File: config.mk
export PLATFORM = asap7
export DESIGN_NAME = seg7_capture_flat
export DESIGN_NICKNAME = d
export VERILOG_FILES = /design/src/rtl/seg7_capture_if.sv /design/src/rtl/seg7_capture.sv /design/src/flat_wrapper.sv
export SDC_FILE = /design/constraint.sdc
export NUM_CORES = 1
export LEC_CHECK = 0
export ABC_AREA = 1
export BUFFER_PORTS_ARGS = -buffer_cell BUFx2_ASAP7_75t_R
export CORE_ASPECT_RATIO = 0.6
export CORE_UTILIZATION = 46
export CORNER = BC
export CTS_BUF_LIST = BUFx4_ASAP7_75t_R BUFx8_ASAP7_75t_R BUFx16f_ASAP7_75t_R
export CTS_CLUSTER_DIAMETER = 20
export DETAILED_ROUTE_END_ITERATION = 8
export PLACE_DENSITY_LB_ADDON = 0.3
export SYNTH_ARGS = -nofsm -noshare
export SYNTH_HDL_FRONTEND = slang
export SYNTH_SLANG_ARGS = --single-unit
File: constraint.sdc
# times in ps, capacitances in fF
create_clock -name clk -period 330 [get_ports clk]
set_clock_uncertainty 20 [all_clocks]
set_input_delay 0 -clock clk [delete_from_list [all_inputs] [get_ports clk]]
set_output_delay 0 -clock clk [all_outputs]
set_load 0.5 [all_outputs]
File: src/rtl/seg7_capture_if.sv
// Bundle of the 7-segment capture signals.
//   seg_in       segment lines a..g (bit6=a), active-high
//   en_n_in      active-low digit enables, bit i = slot i
//   frame_ready  consumer ready for a frame
//   frame_valid  frame present on frame_digits/frame_err
//   frame_digits slot i nibble at [4i+3:4i]
//   frame_err    per-slot non-decodable flag
//   overrun      sticky dropped-frame flag
// master = display/consumer side, slave = capture block.
interface seg7_capture_if #(parameter int NDIG = 4);
  logic [6:0]        seg_in;
  logic [NDIG-1:0]   en_n_in;
  logic              frame_ready;
  logic              frame_valid;
  logic [4*NDIG-1:0] frame_digits;
  logic [NDIG-1:0]   frame_err;
  logic              overrun;

  modport master (output seg_in, en_n_in, frame_ready,
                  input  frame_valid, frame_digits, frame_err, overrun);
  modport slave  (input  seg_in, en_n_in, frame_ready,
                  output frame_valid, frame_digits, frame_err, overrun);
endinterface

File: src/rtl/seg7_capture.sv
// seg7_capture: samples multiplexed 7-segment lines, debounces each digit
// pattern, decodes it back to BCD and emits one frame per full digit set.
//   clk    rising-edge clock
//   rst_n  synchronous reset, active-low
//   bus    seg7_capture_if.slave (segments/enables in, frame valid/ready out)
module seg7_capture #(
  parameter int NDIG       = 4,
  parameter int STABLE_CYC = 8
) (
  input  logic           clk,
  input  logic           rst_n,
  seg7_capture_if.slave  bus
);
  localparam int IW = (NDIG > 1) ? $clog2(NDIG) : 1;
  localparam int CW = $clog2(STABLE_CYC + 1);
  localparam logic [CW-1:0] CMAX = CW'(STABLE_CYC);

  // two-flop input synchronizer
  logic [6:0]      seg_s1, seg_s2;
  logic [NDIG-1:0] en_s1, en_s2;

  // debounce state
  logic [IW-1:0]   prev_idx;
  logic [6:0]      prev_seg;
  logic [CW-1:0]   cnt;

  // frame under assembly
  logic [NDIG-1:0][3:0] dig_buf;
  logic [NDIG-1:0]      err_buf, seen;

  // output registers
  logic                 fv, ovr;
  logic [NDIG-1:0][3:0] fd;
  logic [NDIG-1:0]      fe;

  logic                 samp_ok, same, acc, complete, out_free, dec_err;
  logic [IW-1:0]        idx;
  logic [CW-1:0]        cnt_nxt;
  logic [3:0]           dec_code;
  logic [NDIG-1:0][3:0] dig_nxt;
  logic [NDIG-1:0]      err_nxt, seen_nxt;

  always_comb begin
    samp_ok = $onehot(~en_s2);
    idx     = '0;
    for (int i = 0; i < NDIG; i++)
      if (!en_s2[i]) idx = IW'(i);

    // cnt==0 means the previous sample was idle/illegal, so treat as new
    same = samp_ok && (cnt != '0) && (idx == prev_idx) && (seg_s2 == prev_seg);
    if (!samp_ok)   cnt_nxt = '0;
    else if (same)  cnt_nxt = (cnt == CMAX) ? CMAX : cnt + 1'b1;
    else            cnt_nxt = CW'(1);

    // saturation at CMAX keeps a held pattern from being accepted twice
    acc = samp_ok && (cnt_nxt == CMAX) && (cnt != CMAX);

    dec_err = 1'b0;
    case (seg_s2)
      7'h7E:   dec_code = 4'd0;
      7'h30:   dec_code = 4'd1;
      7'h6D:   dec_code = 4'd2;
      7'h79:   dec_code = 4'd3;
      7'h33:   dec_code = 4'd4;
      7'h5B:   dec_code = 4'd5;
      7'h5F:   dec_code = 4'd6;
      7'h70:   dec_code = 4'd7;
      7'h7F:   dec_code = 4'd8;
      7'h7B:   dec_code = 4'd9;
      7'h00:   dec_code = 4'hE;
      default: begin dec_code = 4'hF; dec_err = 1'b1; end
    endcase

    dig_nxt  = dig_buf;
    err_nxt  = err_buf;
    seen_nxt = seen;
    if (acc) begin
      dig_nxt[idx]  = dec_code;
      err_nxt[idx]  = dec_err;
      seen_nxt[idx] = 1'b1;
    end
    complete = acc && (&seen_nxt);
    out_free = !fv || bus.frame_ready;
  end

  always_ff @(posedge clk) begin
    if (!rst_n) begin
      seg_s1   <= '0;
      seg_s2   <= '0;
      en_s1    <= '1;
      en_s2    <= '1;
      prev_idx <= '0;
      prev_seg <= '0;
      cnt      <= '0;
      dig_buf  <= '0;
      err_buf  <= '0;
      seen     <= '0;
      fv       <= 1'b0;
      fd       <= '0;
      fe       <= '0;
      ovr      <= 1'b0;
    end else begin
      seg_s1 <= bus.seg_in;
      seg_s2 <= seg_s1;
      en_s1  <= bus.en_n_in;
      en_s2  <= en_s1;
      cnt    <= cnt_nxt;
      if (samp_ok) begin
        prev_idx <= idx;
        prev_seg <= seg_s2;
      end
      dig_buf <= dig_nxt;
      err_buf <= err_nxt;
      if (complete) begin
        seen <= '0;
        // a frame that finds the output occupied is dropped, not queued
        if (out_free) begin
          fv <= 1'b1;
          fd <= dig_nxt;
          fe <= err_nxt;
        end else begin
          ovr <= 1'b1;
        end
      end else begin
        seen <= seen_nxt;
        if (fv && bus.frame_ready) fv <= 1'b0;
      end
    end
  end

  assign bus.frame_valid  = fv;
  assign bus.frame_digits = fd;
  assign bus.frame_err    = fe;
  assign bus.overrun      = ovr;
endmodule

File: src/flat_wrapper.sv
// flat-port wrapper written by rule: the top's interface ports become plain ports
module seg7_capture_flat 
#(
  parameter int NDIG       = 4,
  parameter int STABLE_CYC = 8
)
  (clk, rst_n, bus_seg_in, bus_en_n_in, bus_frame_ready, bus_frame_valid, bus_frame_digits, bus_frame_err, bus_overrun);
  seg7_capture_if #(.NDIG(NDIG)) bus_i ();
  input  logic clk;
  input  logic rst_n;
  input wire logic [$bits(bus_i.seg_in)-1:0] bus_seg_in;
  input wire logic [$bits(bus_i.en_n_in)-1:0] bus_en_n_in;
  input wire logic [$bits(bus_i.frame_ready)-1:0] bus_frame_ready;
  output wire logic [$bits(bus_i.frame_valid)-1:0] bus_frame_valid;
  output wire logic [$bits(bus_i.frame_digits)-1:0] bus_frame_digits;
  output wire logic [$bits(bus_i.frame_err)-1:0] bus_frame_err;
  output wire logic [$bits(bus_i.overrun)-1:0] bus_overrun;
  assign bus_i.seg_in = bus_seg_in;
  assign bus_i.en_n_in = bus_en_n_in;
  assign bus_i.frame_ready = bus_frame_ready;
  assign bus_frame_valid = bus_i.frame_valid;
  assign bus_frame_digits = bus_i.frame_digits;
  assign bus_frame_err = bus_i.frame_err;
  assign bus_overrun = bus_i.overrun;
  seg7_capture #(.NDIG(NDIG), .STABLE_CYC(STABLE_CYC)) u_core (.clk(clk), .rst_n(rst_n), .bus(bus_i));
endmodule
==> flow_metrics.py <==
metrics = {
    "routing": {
        "viasPerCell": 6.08,
        "wl_mm": 1.00,
        "drc_errors": 0,
        "drt_iter0_drc": 46,
        "via_count": 3959,
        "wl_per_cell_um": 1.54,
        "ant_nets": 0,
        "first_pass_iters": 4,
    },
    "min_path": {
        "hold_path_class": "in2reg",
    },
    "setup_path": {
        "cp.required_ps": 350,
        "cp_max_fo": 19,
        "start_kind": "register",
        "crit_type": "reg2reg",
        "cp.arrival_ps": 332,
        "crit_path_end_kind": "register",
        "reg2reg_slack_ps": 18,
    },
    "sta": {
        "max_clock_freq_ghz": 3.21,
        "hold_viol_final": 0,
        "setup_viol": 0,
        "rsz0062_at_grt": "no",
        "slew_violations": 0,
        "worstMarginPinSlew_ps": 125,
        "min_period_over_period_pct": 94.4,
        "fin_crit_ps": 312,
        "slew_headroom_pct": 61.0,
        "setup_tns_ps": 0,
    },
    "cells_and_area": {
        "n_antenna_cell": 0,
        "layout.nets": 597,
        "nFillCells": 646,
        "drive_gt1_share_pct": 42.9,
        "area_growth_pct": 18.8,
        "design_area_um2": 71.0,
    },
    "yosys": {
        "syn_nets": 483,
        "synth_area_leader_cell": "DFFHQNx1",
        "synthAdderAreaFrac_pct": 0,
        "yosysWarnings": 1,
        "synthSimpleGateAreaFrac_pct": 34.3,
        "synth_cell_types": 28,
        "synth.ff_latch_count": 81,
        "synthCells": 469,
        "synthArstFlopShare_pct": 0,
        "synth_commonest_cells": "DFFHQNx1, NOR2x1, INVx1, AND2x2, NAND2x1",
        "syn_area_um2": 59.8,
        "synth_compound_area_share_pct": 15.4,
        "synth_top_area_share_pct": 39.5,
        "synth_comb_area_leader": "simple AND/OR/NAND/NOR gates",
        "ys_seq_area_share_pct": 39.5,
        "yosys_most_used_dff": "DFFHQNx1",
        "syn_area_per_cell_um2": 0.127,
        "yosysMostFrequentCell": "DFFHQNx1",
        "synth.area.top_cells": "DFFHQNx1, NOR2x1, AND2x2, NAND2x1, OAI21x1",
        "synth-xor-area-share_pct": 3.22,
    },
    "clocking": {
        "clockBufferDepth": 2,
        "cts-root-buf": "BUFx4",
        "cts_tree": "built",
        "clock_latency_ps": 49,
        "htreeDepth": 3,
        "numClockSinks": 81,
        "path_clk_slew_ps": 21,
        "numCtsBuffers": 9,
        "cts_setup_buffers": 0,
    },
    "place": {
        "gp_congestion": 0.572,
        "post-dp-hpwl_um": 719,
        "io_buffers": 35,
        "placed_area_um2": 63.7,
    },
    "power": {
        "vdd_drop_max_v": 0.00298,
        "p_clk_share_pct": 35.2,
        "swShare_pct": 26.6,
        "switchingPower_uw": 213,
        "p_per_area_nw_per_um2": 11300,
        "power_frac_seq_pct": 48.4,
        "cell_internal_pwr_uw": 589,
        "p_total_uw": 802,
        "p_leak_uw": 0.0460,
        "p_comb_share_pct": 16.4,
    },
    "die": {
        "dieHeight_um": 10.8,
        "ios": 36,
        "die_area_um2": 181,
        "start_util_pct": 47.1,
        "rows": 32,
        "core_region_area_um2": 127,
        "die_w_um": 16.7,
    },
    "global_route": {
        "grt_usage_pct": 7.20,
        "grt_pass1_vias": 3863,
        "grt_overflow_total": 0,
        "grt_pass1_wl_mm": 1.72,
        "grt_max_degree": 42,
    },
    "outcome": {
        "status": "finished, final reports clean",
    },
    "run": {
        "cap_violations": 0,
    },
}
[cells in the final DEF (no fill, tap or decap)]
cell type,n
OR2x2,4
AND4x1,2
OA211x2,1
AND2x2,58
INVx2,2
NAND2x1,44
BUFx6f,2
OR4x1,3
OAI21x1,26
BUFx3,10
INVx1,62
NOR2x2,12
NAND3x1,5
AOI21x1,17
XNOR2x2,5
BUFx4,9
BUFx2,108
INVx5,1
OA21x2,25
NOR3x1,2
BUFx16f,2
XOR2x2,7
NOR3x2,1
BUFx8,2
DFFHQNx1,81
NAND3x2,3
AOI22x1,1
AND3x1,9
OR3x1,1
OR5x1,2
AO21x1,16
NOR2x1,64
[what timing repair did]
item | 4_1_cts | 5_1_grt
hold buffers | 73 | 0
gates resized for setup | 0 | 0
endpoints found under the setup margin | 0 | 0
endpoints found under the hold margin | 27 | 0
[cell families (layout without fill, tap and decap cells)]
family,Yosys count,count (layout)
AND/OR/NAND/NOR,210,210
AO/OA/AOI/OAI,86,86
flip-flops,81,81
buffers and inverters,80,198
XOR/XNOR,12,12
[through the flow]
step	setup slack [ps]	utilization, %	hold slack (ps)	std cells
detailed placement	18.2	50.2	-6.10	563
finish	18.4	56.0	3.66	651
CTS	19.9	56.0	2.29	651
global placement	21.1	50.2	-6.23	563
global route	6.67	56.0	2.34	651
floorplan	41.9	-	-17.8	469
[flip-flops by register name, summed over array words and instances (netlist names)]
signal / cells
u_core.bus.frame_digits: 16
u_core.dig_buf: 16
u_core.prev_seg: 7
u_core.seg_s1: 7
u_core.seg_s2: 7
u_core.bus.frame_err: 4
u_core.cnt: 4
u_core.en_s1: 4
u_core.en_s2: 4
u_core.err_buf: 4
u_core.seen: 4
u_core.prev_idx: 2
u_core.bus.frame_valid: 1
u_core.bus.overrun: 1
[critical path, cell delays in order, from the launching register on]
cell,delay [ps]
DFFHQNx1,54
XOR2x2,26
NOR2x1,12
NOR2x2,23
NAND3x1,30
NOR3x2,23
AOI21x1,18
AOI21x1,17
NAND3x2,25
BUFx6f,23
OAI21x1,13
NOR2x2,9
[final cells by class]
type                       count  area, µm²  area share [%]
tap                           64       1.87            2.63
inverter                      63       2.77            3.90
sequential                    81       23.6            33.2
timing repair buffer         120       9.04            12.7
multi-input combinational    308       31.7            44.6
clock inverter                 2      0.160           0.226
clock buffer                  13       1.91            2.69
[worst paths after layout]
kind	to	from	cells after the start
hold reg to reg	u_core.en_s2[3]$_SDFF_PN1_	u_core.en_s1[3]$_SDFF_PN1_	1
setup reg to reg	u_core.bus.frame_digits[10]$_SDFFE_PN0P_	u_core.en_s2[3]$_SDFF_PN1_	11
setup / recovery	u_core.bus.frame_digits[10]$_SDFFE_PN0P_	u_core.en_s2[3]$_SDFF_PN1_	11
hold / removal	u_core.en_s1[3]$_SDFF_PN1_	bus_en_n_in[3]	7
[per-layer routing]
metal,up-vias,GRT usage [%],wire length (µm),share of wire [%]
M1,1679,-,-,-
M4,25,2.77,74,7.4
M3,145,12.5,430,43
M6,0,0,0,0
M5,0,1.80,21,2.1
M7,-,0,0,0
M2,2110,18.4,474,47
[power by group through the flow]
stage	clock network, µW	registers [µW]	logic [µW]
floorplan	0	401	99.0
global placement	0	402	112
detailed placement	0	402	112
CTS	286	388	130
global route	297	389	137
finish	283	388	131
Note: power is estimated with default switching activity, not from simulation.
